--- src/rtl/writeback_queue_pkg.sv ---
// Shared writeback types: register-file geometry and the {addr, data} result record
// exchanged between producers and the writeback queue.
package writeback_queue_pkg;

   localparam int DATA_W = 32;
   localparam int ADDR_W = 4;

   typedef struct packed {
      logic [ADDR_W-1:0] addr;
      logic [DATA_W-1:0] data;
   } wb_entry_t;

endpackage

--- src/rtl/writeback_lookup.sv ---
// Bypass match over the pending queue entries plus the output stage; youngest match wins.
// Purely combinational, no backpressure; a miss returns hit=0, data=0.
module writeback_lookup
   import writeback_queue_pkg::*;
#(
   parameter int DEPTH = 4
)
(
   input  wb_entry_t [DEPTH-1:0]    entries_i,
   input  logic [$clog2(DEPTH)-1:0] head_i,
   input  logic [$clog2(DEPTH):0]   count_i,
   input  logic                     out_vld_i,
   input  wb_entry_t                out_i,
   input  logic [ADDR_W-1:0]        addr_i,
   output logic                     hit_o,
   output logic [DATA_W-1:0]        data_o
);

   localparam int PTR_W = $clog2(DEPTH);
   localparam int CNT_W = PTR_W + 1;

   logic [PTR_W-1:0] idx;

   always_comb begin
      hit_o  = 1'b0;
      data_o = '0;
      idx    = '0;
      // Offset i counts from the head, so the highest occupied offset is the youngest entry.
      for (int i = DEPTH - 1; i >= 0; i--) begin
         idx = head_i + PTR_W'(i);
         if (!hit_o && (CNT_W'(i) < count_i) && (entries_i[idx].addr == addr_i)) begin
            hit_o  = 1'b1;
            data_o = entries_i[idx].data;
         end
      end
      if (!hit_o && out_vld_i && (out_i.addr == addr_i)) begin
         hit_o  = 1'b1;
         data_o = out_i.data;
      end
   end

endmodule

--- src/rtl/writeback_queue.sv ---
// In-order writeback FIFO: Mem/ALU results in, one registered register-file write per cycle out.
// Push at edge N retires at edge N+1 when empty; Ready looks at Count only (no same-cycle pop credit).
module writeback_queue
   import writeback_queue_pkg::*;
#(
   parameter int DEPTH = 4
)
(
   input  logic                   CLK,
   input  logic                   RESET,
   input  logic                   AluValid,
   input  logic [ADDR_W-1:0]      AluAddr,
   input  logic [DATA_W-1:0]      AluData,
   output logic                   AluReady,
   input  logic                   MemValid,
   input  logic [ADDR_W-1:0]      MemAddr,
   input  logic [DATA_W-1:0]      MemData,
   output logic                   MemReady,
   output logic                   RegWr,
   output logic [ADDR_W-1:0]      Waddr,
   output logic [DATA_W-1:0]      Writedata,
   input  logic [ADDR_W-1:0]      LookAddr1,
   input  logic [ADDR_W-1:0]      LookAddr2,
   output logic                   LookHit1,
   output logic                   LookHit2,
   output logic [DATA_W-1:0]      LookData1,
   output logic [DATA_W-1:0]      LookData2,
   output logic [$clog2(DEPTH):0] Count,
   output logic                   Full,
   output logic                   Empty
);

   localparam int PTR_W = $clog2(DEPTH);
   localparam int CNT_W = PTR_W + 1;
   localparam logic [CNT_W-1:0] ROOM1 = CNT_W'(DEPTH - 1);
   localparam logic [CNT_W-1:0] ROOM2 = CNT_W'(DEPTH - 2);

   wb_entry_t [DEPTH-1:0] entries_q;
   logic [PTR_W-1:0]      head_q, head_d;
   logic [PTR_W-1:0]      tail_q, tail_d;
   logic [CNT_W-1:0]      count_q, count_d;
   logic                  reg_wr_q;
   wb_entry_t             out_q;

   logic                  mem_rdy, alu_rdy;
   logic                  mem_push, alu_push, pop;
   logic [PTR_W-1:0]      alu_slot;

   // Both pushes must fit even if nothing pops this cycle.
   assign mem_rdy  = !RESET && (count_q <= ROOM1);
   assign alu_rdy  = !RESET && (MemValid ? (count_q <= ROOM2) : (count_q <= ROOM1));
   assign mem_push = MemValid && mem_rdy;
   assign alu_push = AluValid && alu_rdy;

   always_comb begin
      pop      = (count_q != '0);
      head_d   = head_q + PTR_W'(pop);
      tail_d   = tail_q + PTR_W'(mem_push) + PTR_W'(alu_push);
      count_d  = count_q + CNT_W'(mem_push) + CNT_W'(alu_push) - CNT_W'(pop);
      alu_slot = tail_q + PTR_W'(mem_push);
   end

   always_ff @(posedge CLK) begin
      if (RESET) begin
         head_q   <= '0;
         tail_q   <= '0;
         count_q  <= '0;
         reg_wr_q <= 1'b0;
         out_q    <= '0;
      end else begin
         head_q   <= head_d;
         tail_q   <= tail_d;
         count_q  <= count_d;
         reg_wr_q <= pop;
         if (pop) begin
            out_q <= entries_q[head_q];
         end
      end
   end

   // Entry storage needs no reset: occupancy is tracked by count_q alone.
   always_ff @(posedge CLK) begin
      if (mem_push) begin
         entries_q[tail_q] <= '{addr: MemAddr, data: MemData};
      end
      if (alu_push) begin
         entries_q[alu_slot] <= '{addr: AluAddr, data: AluData};
      end
   end

   logic              hit1, hit2;
   logic [DATA_W-1:0] data1, data2;

   writeback_lookup #(.DEPTH(DEPTH)) u_look1 (
      .entries_i (entries_q),
      .head_i    (head_q),
      .count_i   (count_q),
      .out_vld_i (reg_wr_q),
      .out_i     (out_q),
      .addr_i    (LookAddr1),
      .hit_o     (hit1),
      .data_o    (data1)
   );

   writeback_lookup #(.DEPTH(DEPTH)) u_look2 (
      .entries_i (entries_q),
      .head_i    (head_q),
      .count_i   (count_q),
      .out_vld_i (reg_wr_q),
      .out_i     (out_q),
      .addr_i    (LookAddr2),
      .hit_o     (hit2),
      .data_o    (data2)
   );

   assign LookHit1  = !RESET && hit1;
   assign LookHit2  = !RESET && hit2;
   assign LookData1 = RESET ? '0 : data1;
   assign LookData2 = RESET ? '0 : data2;

   assign AluReady  = alu_rdy;
   assign MemReady  = mem_rdy;
   assign RegWr     = reg_wr_q;
   assign Waddr     = out_q.addr;
   assign Writedata = out_q.data;
   assign Count     = count_q;
   assign Full      = (count_q == CNT_W'(DEPTH));
   assign Empty     = (count_q == '0);

endmodule

--- config.mk ---
export PLATFORM = asap7
export DESIGN_NAME = writeback_queue
export DESIGN_NICKNAME = d
export VERILOG_FILES = /design/src/rtl/writeback_queue_pkg.sv /design/src/rtl/writeback_lookup.sv /design/src/rtl/writeback_queue.sv
export SDC_FILE = /design/constraint.sdc
export NUM_CORES = 1
export LEC_CHECK = 0
export ABC_CLOCK_PERIOD_IN_PS = 620
export BUFFER_PORTS_ARGS = -buffer_cell BUFx2_ASAP7_75t_R
export CAP_MARGIN = 10
export CORE_MARGIN = 2
export CORE_UTILIZATION = 62
export CORNER = TC
export CTS_CLUSTER_DIAMETER = 15
export CTS_CLUSTER_SIZE = 24
export DETAILED_ROUTE_END_ITERATION = 10
export GPL_ROUTABILITY_DRIVEN = 0
export PLACE_DENSITY = 0.84
export REMOVE_ABC_BUFFERS = 1
export SETUP_SLACK_MARGIN = 20.0
export SLEW_MARGIN = 0
export SYNTH_ARGS = -nofsm -noshare
export SYNTH_HDL_FRONTEND = slang
export SYNTH_HIERARCHICAL = 1
export SYNTH_MINIMUM_KEEP_SIZE = 0
export SYNTH_SLANG_ARGS = --single-unit
export TNS_END_PERCENT = 1
--- constraint.sdc ---
# times in ps, capacitances in fF
create_clock -name CLK -period 620 [get_ports CLK]
set_clock_uncertainty 5 [all_clocks]
set_input_delay 124 -clock CLK [delete_from_list [all_inputs] [get_ports CLK]]
set_output_delay 124 -clock CLK [all_outputs]
set_load 1 [all_outputs]
--- asap7_excerpts/config.mk ---
# From asap7/config.mk (excerpt)
# The design's config.mk overrides what is set with ?=.
export DONT_USE_CELLS          = *x1p*_ASAP7* *xp*_ASAP7*
export DONT_USE_CELLS          += SDF* ICG*
export MIN_ROUTING_LAYER       ?= M2
export MIN_CLK_ROUTING_LAYER   ?= M4
export MAX_ROUTING_LAYER       ?= M7
--- asap7_excerpts/tech.lef ---
# From asap7/lef/asap7_tech_1x_201209.lef (excerpt)
LAYER M2
  TYPE ROUTING ;
  DIRECTION HORIZONTAL ;
  WIDTH 0.018 ;
  PITCH 0.045 0.036 ;
END M2
LAYER M3
  TYPE ROUTING ;
  DIRECTION VERTICAL ;
  PITCH 0.036 ;
  WIDTH 0.018 ;
END M3
LAYER M4
  TYPE ROUTING ;
  DIRECTION HORIZONTAL ;
  PITCH 0.048 ;
  WIDTH 0.024 ;
END M4
LAYER M5
  TYPE ROUTING ;
  DIRECTION VERTICAL ;
  PITCH 0.048 ;
  WIDTH 0.024 ;
END M5
LAYER M6
  TYPE ROUTING ;
  DIRECTION HORIZONTAL ;
  PITCH 0.064 ;
  WIDTH 0.032 ;
END M6
LAYER M7
  TYPE ROUTING ;
  DIRECTION VERTICAL ;
  PITCH 0.064 ;
  WIDTH 0.032 ;
  TYPE ROUTING ;
  DIRECTION VERTICAL ;
END M7
# From asap7/lef/asap7sc7p5t_28_R_1x_220121a.lef (excerpt)
SITE asap7sc7p5t
  CLASS CORE ;
  SIZE 0.054 BY 0.270 ;
END asap7sc7p5t
--- asap7_excerpts/setRC.tcl ---
# From asap7/setRC.tcl (excerpt)
# kohm/um and fF/um, for estimates until the routed wires are extracted.
set_layer_rc -layer M2 -resistance 4.62311E-02 -capacitance 1.84542E-01
set_layer_rc -layer M3 -resistance 3.63251E-02 -capacitance 1.53955E-01
set_layer_rc -layer M4 -resistance 2.03083E-02 -capacitance 1.89434E-01
set_layer_rc -layer M5 -resistance 1.93005E-02 -capacitance 1.71593E-01
set_layer_rc -layer M6 -resistance 1.18619E-02 -capacitance 1.76146E-01
set_layer_rc -layer M7 -resistance 1.25311E-02 -capacitance 1.47030E-01
set_wire_rc -signal -resistance 3.23151E-02 -capacitance 1.73323E-01
set_wire_rc -clock -resistance 5.13971E-02 -capacitance 1.44549E-01
--- asap7_excerpts/cells.lib ---
/* Excerpt of the cell library that the flow read, with its values unchanged. Cells: for some kinds
   of gate, the type with the most total area after synthesis of the first run. Some cells of the
   worst setup path after layout of the first run are included. Delay tables are given for some arcs
   of that path. Units and nominal conditions, the same in each file, are given once. Everything
   else is left out. */
/* asap7/lib/NLDM/asap7sc7p5t_INVBUF_RVT_TT_nldm_220122.lib.gz */
library (asap7sc7p5t_INVBUF_RVT_TT_nldm_211120) {
  delay_model : table_lookup;
  capacitive_load_unit (1,ff);
  leakage_power_unit : "1pW";
  time_unit : "1ps";
  voltage_unit : "1V";
  nom_temperature : 25;
  nom_voltage : 0.7;
  operating_conditions (PVT_0P7V_25C) {
    process : 1;
    temperature : 25;
    voltage : 0.7;
  }
  lu_table_template (delay_template_7x7_x1) {
    variable_1 : input_net_transition;
    variable_2 : total_output_net_capacitance;
  }
  cell (BUFx6f_ASAP7_75t_R) {
    area : 0.1458;
    pin (Y) {
      direction : output;
      function : "A";
      timing () {
        related_pin : "A";
        timing_sense : positive_unate;
        timing_type : combinational;
        cell_fall (delay_template_7x7_x1) {
          index_1 ("5, 10, 20, 40, 80, 160, 320");
          index_2 ("2.88, 5.76, 11.52, 23.04, 46.08, 92.16, 184.32");
          values ( \
            "15.8558, 18.1043, 21.8641, 28.5753, 41.4033, 66.7055, 117.228", \
            "17.6858, 19.9362, 23.7036, 30.4251, 43.2495, 68.5685, 119.083", \
            "21.2604, 23.4789, 27.2467, 33.9522, 46.7578, 72.028, 122.543", \
            "27.2737, 29.6023, 33.501, 40.2615, 53.0502, 78.4474, 128.971", \
            "35.5785, 38.1133, 42.1747, 49.1103, 61.9839, 87.2891, 137.748", \
            "46.8189, 49.6562, 54.0969, 61.3466, 74.2953, 99.6163, 150.213", \
            "62.2754, 65.5446, 70.569, 78.3292, 91.6669, 116.761, 167" \
          );
        }
      }
    }
    pin (A) {
      direction : input;
      capacitance : 1.20287;
    }
  }
}
/* asap7/lib/NLDM/asap7sc7p5t_OA_RVT_TT_nldm_211120.lib.gz */
library (asap7sc7p5t_OA_RVT_TT_nldm_211120) {
  cell (OA21x2_ASAP7_75t_R) {
    area : 0.10206;
    leakage_power () {
      value : 177.822;
    }
    pin (Y) {
      direction : output;
      function : "(A1 * B) + (A2 * B)";
    }
    pin (A1) {
      direction : input;
      capacitance : 0.554684;
    }
    pin (A2) {
      direction : input;
      capacitance : 0.584891;
    }
    pin (B) {
      direction : input;
      capacitance : 0.572654;
    }
  }
}
/* asap7/lib/NLDM/asap7sc7p5t_SEQ_RVT_TT_nldm_220123.lib */
library (asap7sc7p5t_SEQ_RVT_TT_nldm_220123) {
  lu_table_template (delay_template_7x7) {
    variable_1 : input_net_transition;
    variable_2 : total_output_net_capacitance;
  }
  cell (DFFHQNx1_ASAP7_75t_R) {
    area : 0.2916;
    leakage_power () {
      value : 229.737;
    }
    pin (QN) {
      direction : output;
      function : "IQN";
    }
    pin (CLK) {
      direction : input;
      capacitance : 0.474736;
    }
    pin (D) {
      direction : input;
      capacitance : 0.558822;
    }
    ff (IQN,IQNN) {
      clocked_on : "CLK";
      next_state : "!D";
    }
  }
  cell (DFFHQNx3_ASAP7_75t_R) {
    area : 0.32076;
    pin (QN) {
      direction : output;
      function : "IQN";
      timing () {
        related_pin : "CLK";
        timing_sense : non_unate;
        timing_type : rising_edge;
        cell_rise (delay_template_7x7) {
          index_1 ("5, 10, 20, 40, 80, 160, 320");
          index_2 ("1.44, 2.88, 5.76, 11.52, 23.04, 46.08, 92.16");
          values ( \
            "59.8873, 64.6211, 72.0608, 83.813, 102.508, 135.137, 196.865", \
            "61.6532, 66.4006, 73.8326, 85.5842, 104.279, 136.909, 198.635", \
            "64.8877, 69.6204, 77.0679, 88.8184, 107.512, 140.142, 201.869", \
            "70.3341, 75.0656, 82.5068, 94.2572, 112.953, 145.583, 207.311", \
            "77.8996, 82.6505, 90.0992, 101.849, 120.545, 153.174, 214.9", \
            "88.1028, 92.8398, 100.285, 112.042, 130.728, 163.322, 225.102", \
            "101.529, 106.282, 113.71, 125.479, 144.177, 176.794, 238.524" \
          );
        }
      }
    }
    pin (CLK) {
      direction : input;
      capacitance : 0.475262;
    }
    pin (D) {
      direction : input;
      capacitance : 0.55868;
    }
    ff (IQN,IQNN) {
      clocked_on : "CLK";
      next_state : "!D";
    }
  }
}
/* asap7/lib/NLDM/asap7sc7p5t_SIMPLE_RVT_TT_nldm_211120.lib.gz */
library (asap7sc7p5t_SIMPLE_RVT_TT_nldm_211120) {
  lu_table_template (delay_template_7x7_x1) {
    variable_1 : input_net_transition;
    variable_2 : total_output_net_capacitance;
  }
  cell (AND2x2_ASAP7_75t_R) {
    area : 0.08748;
    leakage_power () {
      value : 149.786;
    }
    pin (Y) {
      direction : output;
      function : "(A * B)";
    }
    pin (A) {
      direction : input;
      capacitance : 0.483326;
    }
    pin (B) {
      direction : input;
      capacitance : 0.526322;
    }
  }
  cell (AND2x4_ASAP7_75t_R) {
    area : 0.1458;
    pin (Y) {
      direction : output;
      function : "(A * B)";
      timing () {
        related_pin : "A";
        timing_sense : positive_unate;
        timing_type : combinational;
        cell_fall (delay_template_7x7_x1) {
          index_1 ("5, 10, 20, 40, 80, 160, 320");
          index_2 ("2.88, 5.76, 11.52, 23.04, 46.08, 92.16, 184.32");
          values ( \
            "19.2919, 22.3736, 27.6542, 37.3684, 56.2823, 93.8755, 168.938", \
            "21.0385, 24.1266, 29.4089, 39.1253, 58.0468, 95.6436, 170.705", \
            "24.7494, 27.8549, 33.1097, 42.8362, 61.7515, 99.3478, 174.413", \
            "31.4456, 34.5488, 39.899, 49.642, 68.5522, 106.17, 181.228", \
            "40.9609, 44.3947, 49.9435, 59.8441, 78.7816, 116.308, 191.364", \
            "54.641, 58.378, 64.2611, 74.2872, 93.2623, 130.94, 205.854", \
            "73.4681, 77.7705, 84.2527, 94.7185, 113.777, 151.309, 226.454" \
          );
        }
      }
    }
    pin (A) {
      direction : input;
      capacitance : 1.02282;
    }
    pin (B) {
      direction : input;
      capacitance : 0.986417;
    }
  }
  cell (NAND2x1_ASAP7_75t_R) {
    area : 0.08748;
    leakage_power () {
      value : 91.2355;
    }
    pin (Y) {
      direction : output;
      function : "(!A) + (!B)";
    }
    pin (A) {
      direction : input;
      capacitance : 0.990183;
    }
    pin (B) {
      direction : input;
      capacitance : 0.990331;
    }
  }
}
# Cells and area after synthesis of the first run, for the excerpt's cell types
synth_cell_usage:
  columns: ["lib_cell", "count", "area_um2"]
  rows:
  - ["DFFHQNx1", 188, 54.821]
  - ["OA21x2", 474, 48.376]
  - ["AND2x2", 358, 31.318]
  - ["NAND2x1", 353, 30.880]
  - ["BUFx6f", 27, 3.937]
  - ["other types (34)", 1751, 156.589]
  - ["all cells", 3151, 325.921]

# Slew, load and delay along the final worst setup path of the first run
# Extracted parasitics: loads include the wires, and delays are computed at the effective capacitance, not at the whole load.
layout_path_start:
  path_type: "reg2out"
  launch_clk_at_ps: 85.5
layout_path_arcs:
  columns: ["lib_cell", "pins", "edge_in_out", "input_wire_delay_ps", "input_slew_ps", "load_cap_fF", "arc_delay_ps", "t_out_ps"]
  rows:
  - ["DFFHQNx3", "CLK->QN", "rise->rise", 0.0, 14.5, 4.29, 71.4, 156.9]
  - ["INVx5", "A->Y", "rise->fall", 0.3, 33.6, 9.66, 17.9, 175.0]
  - ["BUFx6f", "A->Y", "fall->fall", 0.4, 23.0, 20.63, 31.9, 207.3]
  - ["BUFx12f", "A->Y", "fall->fall", 3.6, 32.9, 103.92, 33.9, 244.7]
  - ["AND2x4", "A->Y", "fall->fall", 84.4, 266.7, 0.70, 64.1, 393.2]
  - ["AO21x1", "B->Y", "fall->fall", 0.1, 14.5, 2.61, 30.4, 423.6]
  - ["NAND2x2", "A->Y", "fall->rise", 0.2, 25.1, 0.65, 15.2, 439.1]
  - ["OA21x2", "B->Y", "rise->rise", 0.0, 37.8, 0.95, 27.6, 466.7]
  - ["OA21x2", "A2->Y", "rise->rise", 0.1, 16.4, 1.28, 23.5, 490.4]
  - ["AOI22x1", "B2->Y", "rise->fall", 0.1, 12.6, 0.71, 11.7, 502.2]
  - ["AO221x2", "C->Y", "fall->fall", 0.1, 18.3, 1.00, 37.9, 540.2]
  - ["AND2x2", "B->Y", "fall->fall", 0.1, 12.7, 0.68, 20.1, 560.4]
  - ["BUFx2", "A->Y", "fall->fall", 0.1, 12.4, 1.58, 21.2, 581.7]
layout_capture:
  t_arrival_ps: 582.0
  required_time_ps: 491.0
  slack_ps: -91.0

==> out/metrics.csv, run 1 <==
metric,value,unit
run status,"finished, violations left",
violated checks,"slew limit, setup timing",
cells on worst reg2reg path,6,
row cnt,84,
Worst path top cell family by delay,compound AO/OA/AOI/OAI gates,
CTS hold repair buffers,0,
vias,28700,
Final ANT Viol Nets,0,
Synth top area share,16.8,%
Clock Latency Late Sink,87,ps
P per Cell Area,13900,nW/um^2
"slowest stage cell, crit path",DFFHQNx3,
share of cells above drive strength 1,44.2,%
Worst Path Arrival,582,ps
Slew Limit Fails,61,
synth unique cells,39,
"FFs w/ async S/R, synth",0,%
combinational power share,73.8,%
"FF+latch count, synth",188,
crit path capture type,primary output,
Worst setup SP type,register,
MaxCap Viol Count,0,
part of the power in registers,17.7,%
Ant. Diodes,0,
Slowest Stage Delay on Critical Path,71,ps
CP bufs+invs,4,
worst path cell trace,INVx5 -> BUFx6f -> BUFx12f -> AND2x4 -> AO21x1 -> NAND2x2 -> OA21x2 -> OA21x2 -> AOI22x1 -> AO221x2 -> AND2x2 -> BUFx2,
hold crit path type,primary input to register,
most common cell in the synthesized netlist,OA21x2,
Top-Level Pins,194,
maximum clock path buffer count,2,
register area share after synthesis,16.8,%
Iteration-0 DRC Markers,824,
Leakage,319,nW
drt total wl,9.05,mm
clock share of power,8.5,%
Placeable Area,518,um^2
VDD IR max,5.40,mV
CTS Buf Count,17,
H-tree levels,4,
RSZ-0062 raised after global routing,yes,
Final Cycle Share,115,%
Tot GR Track Use,14.4,%
synthesized area,326,um^2
crit-path max FO,136,
most frequent CP cell,OA21x2,
worst reg-to-reg setup slack,164,ps
Setup Crit Path Kind,register to primary output,
Die Y,26.9,um
Min Hold Slack,58.4,ps
Initial Utilization,62.9,%
Final WS setup,-91.0,ps
post-layout min period,711,ps
sw frac,42.9,%
drt pass-1 iters,4,
Slew headroom,-8.81,%
"Clk pin slew, worst setup/hold paths",15,ps
Mapped Cells,3151,
largest area contributor in the synthesized netlist,DFFHQNx1,
number of global-route vias before repair,25500,
Setup-failing EPs final,64,
WP depth,12,
"Remaining Overflow, GRT",0,
Synth-to-Final Area Change,3.94,%
Syn Area/Cell,0.103,um^2
Port-buffer cells,193,
vias per inst,8.66,
Final nets,3222,
Synth area leaders,"DFFHQNx1, OA21x2, AND2x2",
Fmax achieved,1410,MHz
hold path depth,2,
"Hold Violations, Final",0,
clk sinks,188,
Internal Power,2.68,mW
DP Worst Slack,15.3,ps
DP HPWL,5.79,mm
ys flop type,DFFHQNx1,
Worst Tran Pin Value,348,ps
DR DRC count,0,
Syn. warnings,34,
first-pass GRT wire length,13.5,mm
required time of the critical path,491,ps
clock root cell,BUFx8,
Switch Pwr,2.01,mW
largest net degree at the start of global routing,287,
CTS tree,built,
routed length per instance,2.73,um
die width,26.9,um
Die ar.,725,um^2
Post-synth top cells,"OA21x2, AND2x2, NAND2x1",
[per-stage QoR]
stage               util, %  area, um^2  cells  total power, mW  setup TNS, ps
floorplan                 -         303   2866             3.72        -229115
global placement       63.3         328   3279             4.14              0
detailed placement     63.3         328   3279             4.21              0
CTS                    65.1         337   3316             4.62          -2736
global route           65.4         339   3317             4.83          -4290
finish                 65.4         339   3317             4.70          -3605
[power by group through the flow]
stage	clock network (mW)	logic (mW)	registers [mW]
global route	0.408	3.58	0.841
floorplan	0	2.86	0.860
detailed placement	0	3.37	0.842
finish	0.398	3.47	0.832
CTS	0.397	3.39	0.831
global placement	0	3.30	0.840
[sequential cells by signal, indices dropped and copies added (netlist names)]
| register | cells |
|---|---|
| Count | 3 |
| RegWr | 1 |
| Waddr | 4 |
| Writedata | 32 |
| entries_q | 144 |
| head_q | 2 |
| tail_q | 2 |
[cell type report]
cell class              count  area, um^2
repair inverters            1      0.0583
fillers                  2777         179
clock buffers              24        6.53
flip-flops and latches    188        54.9
multi-input cells        2393         236
clock inverters             8        1.24
well taps                 168        4.90
repair buffers            250        21.9
inverters                 285        12.8
[path summary, 6_finish.rpt]
kind                                                  from                    endpoint
worst max-delay path                  head_q[0]$_SDFF_PP0_               LookData2[16]
worst min-delay path                            AluData[6]       entries_q[42]$_DFF_P_
worst max register to register        head_q[1]$_SDFF_PP0_  Writedata[25]$_SDFFE_PP0P_
worst min register to register  Writedata[24]$_SDFFE_PP0P_  Writedata[24]$_SDFFE_PP0P_
[worst register-to-register path, stage by stage (launching register included)]
cell and delay [ps]:
DFFHQNx1 64, INVx4 24, BUFx24 38, BUFx24 73
OA211x2 176, OR3x1 30, OA211x2 35
[cells in the final DEF (no fill, tap or decap), types with 5 or more instances in the layout]
master,instances
AND2x2,351
AO221x2,40
AND2x4,7
NOR2x1,244
OR4x1,5
BUFx6f,15
XNOR2x2,34
XOR2x2,13
AOI21x1,18
NAND2x1,343
INVx1,274
OA211x2,143
AO221x1,24
NAND2x2,11
OR2x2,6
OA21x2,474
INVx3,6
BUFx12f,6
DFFHQNx1,187
NOR3x1,8
OR3x1,252
AO21x1,318
BUFx16f,16
BUFx3,29
BUFx2,195
AOI22x1,66
AND3x2,5
[cells by family (layout without fill, tap and decap cells)]
family          count (synthesis)  in the layout  synth area share (%)
xor+xnor                       47             47                  2.31
compound gates               1088           1088                  35.4
flops                         188            188                  16.8
buf+inv                       570            568                  11.0
simple gates                 1255           1255                  34.3
fa+ha+maj                       3              3                 0.166
[repair_timing]
item	in CTS	in global routing
setup buffers	4	0
gates cloned	1	0
resized for setup	20	22
endpoints found under the setup margin	66	66
pin swaps	1	8
[metal layers]
metal / GRT usage [%] / wire [um] / vias to the layer above
M2: 31.9 / 2870 / 15100
M7: 0 / 0 / -
M5: 3.58 / 308 / 0
M4: 4.73 / 1490 / 337
M1: - / - / 10600
M6: 0 / 0 / 0
M3: 29.6 / 4380 / 2672
Power figures use the tool's default switching activity.
==> run 2, diff against run 1 <==
--- a/config.mk
+++ b/config.mk
@@ -9,7 +9,7 @@
 export BUFFER_PORTS_ARGS = -buffer_cell BUFx2_ASAP7_75t_R
 export CAP_MARGIN = 10
 export CORE_MARGIN = 2
-export CORE_UTILIZATION = 62
+export CORE_UTILIZATION = 61
 export CORNER = TC
 export CTS_CLUSTER_DIAMETER = 15
 export CTS_CLUSTER_SIZE = 24
@@ -21,7 +21,5 @@
 export SLEW_MARGIN = 0
 export SYNTH_ARGS = -nofsm -noshare
 export SYNTH_HDL_FRONTEND = slang
-export SYNTH_HIERARCHICAL = 1
-export SYNTH_MINIMUM_KEEP_SIZE = 0
 export SYNTH_SLANG_ARGS = --single-unit
 export TNS_END_PERCENT = 1
==> constraint.sdc (replaced) <==
# times in ps, capacitances in fF
create_clock -name CLK -period 620 [get_ports CLK]
set_clock_uncertainty 5 [all_clocks]
set_input_delay 93 -clock CLK [delete_from_list [all_inputs] [get_ports CLK]]
set_output_delay 93 -clock CLK [all_outputs]
set_load 1 [all_outputs]
==> run 2 against run 1 <==
Against the previous run:
- the flow finishes with violations (setup timing)
- worst hold slack lost 34 ps
- count of clock-buffer cells in the layout shrank 2
- wire length fell by 23%
- synthesized area down 28%
- critical path type unchanged
- critical endpoint is now LookData1[16]
- largest power group unchanged
==> out/metrics.csv, run 2 <==
metric,value,unit,change
run status,"finished, violations left",,
"FF+latch count, synth",188,,unchanged
synthesized area,235,um^2,-28%
Initial Utilization,62.0,%,-0.95 points
first-pass GRT wire length,10.2,mm,-25%
die width,23.6,um,-12%
Final Util,68.4,%,+3.0 points
DRT M2 WL,2.02,mm,-30%
synth unique cells,48,,+23%
Clock Latency Late Sink,90,ps,+4 ps
final std cells w/o fill,2231,,-33%
Layout fillers,1904,,-31%
RSZ-0062 raised after global routing,yes,,
"commonest cells after routing, fill and taps aside","AO21x1, NAND2x1, DFFHQNx1",,
Worst Path Arrival,537,ps,-45 ps
Tot GR Track Use,14.2,%,-0.25 points
clock root cell,BUFx4,,
register area share after synthesis,23.3,%,+6.5 points
Die Y,23.6,um,-12%
"FFs w/ async S/R, synth",0,%,unchanged
row cnt,72,,-14%
Setup Crit Path Kind,register to primary output,,
vias,20900,,-27%
Slowest Stage Delay on Critical Path,78,ps,+6 ps
Setup-failing EPs final,26,,-59%
hold crit path type,primary input to register,,
setup TNS,-182,ps,+3423 ps
drt total wl,6.93,mm,-23%
post-layout min period,635,ps,-76.0 ps
ys flop type,DFFHQNx1,,
Ant. Diodes,0,,unchanged
largest net degree at the start of global routing,142,,-51%
Iteration-0 DRC Markers,703,,-15%
clk sinks,188,,unchanged
design area,260,um^2,-23%
multi-input logic area,161,um^2,-32%
"commonest non-fill, non-tap cell in the layout",AO21x1,,
Port-buffer cells,193,,unchanged
Final Cycle Share,102,%,-12 points
vias per inst,9.35,,+8.1%
Final nets,2161,,-33%
VDD IR max,4.32,mV,-20%
Mapped Cells,1977,,-37%
"Remaining Overflow, GRT",0,,unchanged
Synth top area share,23.3,%,+6.5 points
Placeable Area,380,um^2,-27%
"slowest stage cell, crit path",DFFHQNx3,,
violated checks,setup timing,,
Synth-to-Final Area Change,10.4,%,
DP HPWL,4.18,mm,-28%
CTS tree,built,,
MaxCap Viol Count,0,,unchanged
required time of the critical path,522,ps,+31 ps
Min Hold Slack,24.4,ps,-34.1 ps
maximum clock path buffer count,2,,unchanged
Worst setup SP type,register,,
"Clk pin slew, worst setup/hold paths",20,ps,+5 ps
M3 WL,3.44,mm,-21%
crit path capture type,primary output,,
Final ANT Viol Nets,0,,unchanged
Top-Level Pins,194,,unchanged
Slew Limit Fails,0,,-100%
hold path depth,2,,unchanged
largest area contributor in the synthesized netlist,DFFHQNx1,,
Synth area leaders,"DFFHQNx1, NAND2x1, AO21x1",,
routed length per instance,3.11,um,+14%
H-tree levels,4,,unchanged
Syn Area/Cell,0.119,um^2,+15%
number of flip-flops in the largest register,144,,unchanged
Slew headroom,19.3,%,+28 points
Final WS setup,-15.0,ps,+76.0 ps
number of global-route vias before repair,18400,,-28%
cell count after placement,2148,,-34%
Leakage,243,nW,-24%
Tot Pwr,3.13,mW,-33%
Die ar.,559,um^2,-23%
Fmax achieved,1570,MHz,+12%
Post-synth top cells,"NAND2x1, AO21x1, DFFHQNx1",,
Largest Register,entries_q,,
P per Cell Area,12000,nW/um^2,-13%
CTS Buf Count,17,,unchanged
most common cell in the synthesized netlist,NAND2x1,,
drt pass-1 iters,4,,unchanged
crit-path max FO,115,,-15%
CTS hold repair buffers,0,,unchanged
DP Worst Slack,52.1,ps,+36.8 ps
"Hold Violations, Final",0,,unchanged
Worst Tran Pin Value,258,ps,-89.8 ps
sequential cell area,54.9,um^2,about the same
share of cells above drive strength 1,39.0,%,-5.3 points
Syn. warnings,1,,-97%
most frequent CP cell,BUFx6f,,
worst path cell trace,BUFx6f -> BUFx6f -> BUFx6f -> NAND2x1 -> OA21x2 -> AND2x2 -> AO21x1 -> AND4x1 -> OA22x2 -> OA31x2 -> BUFx3,,
cells on worst reg2reg path,6,,unchanged
DR DRC count,0,,unchanged
M4 routed WL,1.11,mm,-25%
Post-DP Area,242,um^2,-26%
run 2: changes by cell type after synthesis, sizes merged, moves of 136 or more:
| cell | before | now |
|---|---|---|
| OA21 | 474 | 136 |
| OR3 | 253 | 45 |
| AND2 | 358 | 79 |
| INV | 285 | 129 |
| NAND2 | 354 | 218 |
| NOR2 | 245 | 88 |
run 2: timing repair:
action	4_1_cts	5_1_grt
pin swaps	35	31
endpoints found under the setup margin	66	66
gates cloned	17	1
setup buffers	30	4
gates resized for setup	129	23
run 2: critical path, delay by kind of cell (launching register included):
| kind | cells | cell delay [ps] |
|---|---|---|
| AND/OR/NAND/NOR | 3 | 97 |
| buffers and inverters | 4 | 106 |
| AO/OA/AOI/OAI | 4 | 100 |
| flip-flops | 1 | 78 |
run 2: kinds of logic after synthesis:
family	after synthesis	synth area share, %
compound gates	806	40.5
simple gates	593	23.3
buf+inv	342	9.64
flops	188	23.3
xor+xnor	45	3.08
fa+ha+maj	3	0.229
run 2: power by group:
part	leakage (nW)	switching (mW)	internal, mW
Sequential	43.2	0.154	0.673
Combinational	191	1.00	0.984
Clock	8.05	0.148	0.166
run 2: final cells by class:
cell class,count,share of cell area (%)
sequential,188,21.1
multi-input combinational,1450,62.0
tap,144,1.62
clock inverter,9,0.488
timing repair buffer,289,10.7
inverter,129,2.24
clock buffer,22,1.80
run 2: metal layers:
metal | vias to the layer above | global-route usage, %
M1 | 7472 | -
M2 | 11100 | 28.8
M3 | 2016 | 30.2
M4 | 318 | 4.92
M5 | 10 | 4.58
M6 | 2 | 0
M7 | - | 0.0502
run 2: worst paths after layout:
path,slack [ps],endpoint,start
max,-15,LookData1[16],head_q[1]$_SDFF_PP0_
max reg2reg,162,entries_q[118]$_DFF_P_,Count[2]$_SDFF_PP0_
min reg2reg,54,entries_q[138]$_DFF_P_,entries_q[138]$_DFF_P_
min,24,entries_q[113]$_DFF_P_,AluData[5]
==> run 3, diff against run 2 <==
--- a/config.mk
+++ b/config.mk
@@ -5,17 +5,18 @@
 export SDC_FILE = /design/constraint.sdc
 export NUM_CORES = 1
 export LEC_CHECK = 0
+export ABC_AREA = 1
 export ABC_CLOCK_PERIOD_IN_PS = 620
 export BUFFER_PORTS_ARGS = -buffer_cell BUFx2_ASAP7_75t_R
 export CAP_MARGIN = 10
 export CORE_MARGIN = 2
-export CORE_UTILIZATION = 61
+export CORE_UTILIZATION = 50
 export CORNER = TC
 export CTS_CLUSTER_DIAMETER = 15
 export CTS_CLUSTER_SIZE = 24
 export DETAILED_ROUTE_END_ITERATION = 10
 export GPL_ROUTABILITY_DRIVEN = 0
-export PLACE_DENSITY = 0.84
+export PLACE_DENSITY = 0.71
 export REMOVE_ABC_BUFFERS = 1
 export SETUP_SLACK_MARGIN = 20.0
 export SLEW_MARGIN = 0
==> run 3 against run 2 <==
Against the previous run:
- the flow still finishes with violations (setup timing)
- sequential cell count is the same
- synthesized area rose by 12%
- cell area is 13% higher
- via count increased by 4.5%
- combinational power grew 39%
- cell count is 16% higher
- utilization fell by 12 points
- critical path type unchanged
- largest cell class unchanged
==> out/metrics.csv, run 3 <==
metric,value,unit,change
CP startpoint,head_q[0]$_SDFF_PP0_,,
Worst setup SP type,register,,
"Remaining Overflow, GRT",0,,unchanged
setup TNS,-259,ps,-77.3 ps
vias,21800,,+4.5%
most common cell in the synthesized netlist,AND2x2,,
Syn. warnings,1,,unchanged
Worst Path Arrival,532,ps,-5 ps
DP Worst Slack,26.3,ps,-25.9 ps
Placeable Area,519,um^2,+37%
"commonest cells after routing, fill and taps aside","AND2x2, AOI21x1, AO21x1",,
"FFs w/ async S/R, synth",0,%,unchanged
Setup Crit Path Kind,register to primary output,,
Fmax achieved,1590,MHz,+0.81%
register area share after synthesis,20.7,%,-2.5 points
clock root cell,BUFx8,,
synth unique cells,32,,-33%
H-tree levels,4,,unchanged
Mapped Cells,2287,,+16%
largest area contributor in the synthesized netlist,DFFHQNx1,,
Worst Tran Pin Value,256,ps,-2.23 ps
Die Y,27.0,um,+14%
"FF+latch count, synth",188,,unchanged
routed length per instance,3.04,um,-2.1%
RSZ-0062 raised after global routing,yes,,
largest net degree at the start of global routing,109,,-23%
first-pass GRT wire length,11.6,mm,+14%
violated checks,setup timing,,
drt pass-1 iters,5,,+1
number of flip-flops in the largest register,144,,unchanged
Post-synth top cells,"AND2x2, AOI21x1, AO21x1",,
Final Util,56.3,%,-12 points
Slew headroom,20.0,%,+0.70 points
Final Cycle Share,102,%,-0.82 points
CTS tree,built,,
Iteration-0 DRC Markers,697,,-0.85%
ys flop type,DFFHQNx1,,
number of global-route vias before repair,19700,,+7.0%
Die ar.,728,um^2,+30%
final std cells w/o fill,2580,,+16%
row cnt,84,,+17%
Port-buffer cells,193,,unchanged
Top-Level Pins,194,,unchanged
VDD IR max,6.50,mV,+51%
Clock Latency Late Sink,84,ps,-7 ps
crit path capture type,primary output,,
Ant. Diodes,0,,unchanged
MaxCap Viol Count,0,,unchanged
P per Cell Area,13700,nW/um^2,+14%
Final nets,2485,,+15%
vias per inst,8.45,,-9.6%
cell count after placement,2524,,+18%
post-layout min period,630,ps,-5.10 ps
worst hold start,AluData[19],,
run status,"finished, violations left",,
hold crit path type,primary input to register,,
Initial Utilization,50.9,%,-11 points
Synth-to-Final Area Change,10.7,%,
clk sinks,188,,unchanged
Leakage,259,nW,+6.7%
CTS hold repair buffers,0,,unchanged
DR DRC count,0,,unchanged
drt total wl,7.85,mm,+13%
Final WS setup,-9.88,ps,+5.10 ps
required time of the critical path,522,ps,about the same
crit-path max FO,12,,-90%
Slew Limit Fails,0,,unchanged
"Clk pin slew, worst setup/hold paths",17,ps,-4 ps
die width,27.0,um,+14%
share of cells above drive strength 1,33.3,%,-5.6 points
Final ANT Viol Nets,0,,unchanged
Synth area leaders,"DFFHQNx1, AND2x2, AOI21x1",,
"Hold Violations, Final",0,,unchanged
Tot GR Track Use,12.7,%,-1.4 points
Syn Area/Cell,0.116,um^2,-3.0%
"commonest non-fill, non-tap cell in the layout",AND2x2,,
DP HPWL,5.19,mm,+24%
Largest Register,entries_q,,
reg2reg start,Count[2]$_SDFF_PP0_,,
Synth top area share,20.7,%,-2.5 points
Setup-failing EPs final,50,,+92%
CTS Buf Count,17,,unchanged
maximum clock path buffer count,2,,unchanged
synthesized area,264,um^2,+12%
-- run 3: area by class of cell --
class / instances / area (um^2)
Fill cell: 2693 / 227
Timing Repair Buffer: 281 / 25.5
Sequential cell: 188 / 54.9
Clock buffer: 22 / 6.79
Inverter: 215 / 9.56
Multi-Input combinational cell: 1696 / 189
Tap cell: 168 / 4.90
Clock inverter: 10 / 1.50
-- run 3: what timing repair did --
action	in CTS	in global routing
cloned	7	0
resized for setup	101	19
pin swaps	30	18
setup buffers	17	0
endpoints found under the setup margin	66	66
-- run 3: path summary, 6_finish.rpt --
path                                 to  slack, ps  cells after the start
max reg2reg       entries_q[79]$_DFF_P_        198                      7
max                       LookData2[18]        -10                     15
min              entries_q[127]$_DFF_P_         35                      2
min reg2reg  Writedata[11]$_SDFFE_PP0P_         61                      2
-- run 3: per-layer routing --
layer	GRT usage (%)	share of wire, %	up-vias	wire (um)
M1	-	-	7915	-
M2	28.0	33	11700	2580
M3	25.7	48	1881	3730
M4	4.22	15	291	1190
M5	3.90	4.5	4	355
M6	0	0.025	0	2
M7	0	0	-	0
-- run 3: worst max-delay path, cell delays in order (launching register included) --
cell and delay, ps:
DFFHQNx3 71, BUFx6f 28, XOR2x2 41, BUFx6f 29, OAI21x1 19, NAND2x2 22, OA21x2 29, NAND2x2 12
NOR2x1 15, NAND2x1 15, NAND2x1 22, NOR2x2 31, BUFx6f 37, NAND3x1 20, AOI21x1 16, BUFx2 27
-- run 3: through the flow --
step,power (mW),instance area (um^2),hold slack (ps)
2_1_floorplan,3.09,250,59.3
3_3_place_gp,3.40,275,61.1
3_5_place_dp,3.43,275,61.1
4_1_cts,3.97,292,27.7
5_1_grt,4.13,293,28.1
6_report,4.01,293,34.5
-- run 3: logic make-up after synthesis --
family	synth area share, %
buffers and inverters	9.05
AND/OR/NAND/NOR	39.6
AO/OA/AOI/OAI	29.6
adder cells (fa/ha/maj)	0.155
flip-flops	20.7
XOR/XNOR	0.850
-- run 3: where the power goes --
part | switching [mW] | total (mW) | internal, mW
Sequential | 0.145 | 0.825 | 0.681
Combinational | 1.64 | 2.77 | 1.13
Clock | 0.169 | 0.414 | 0.245
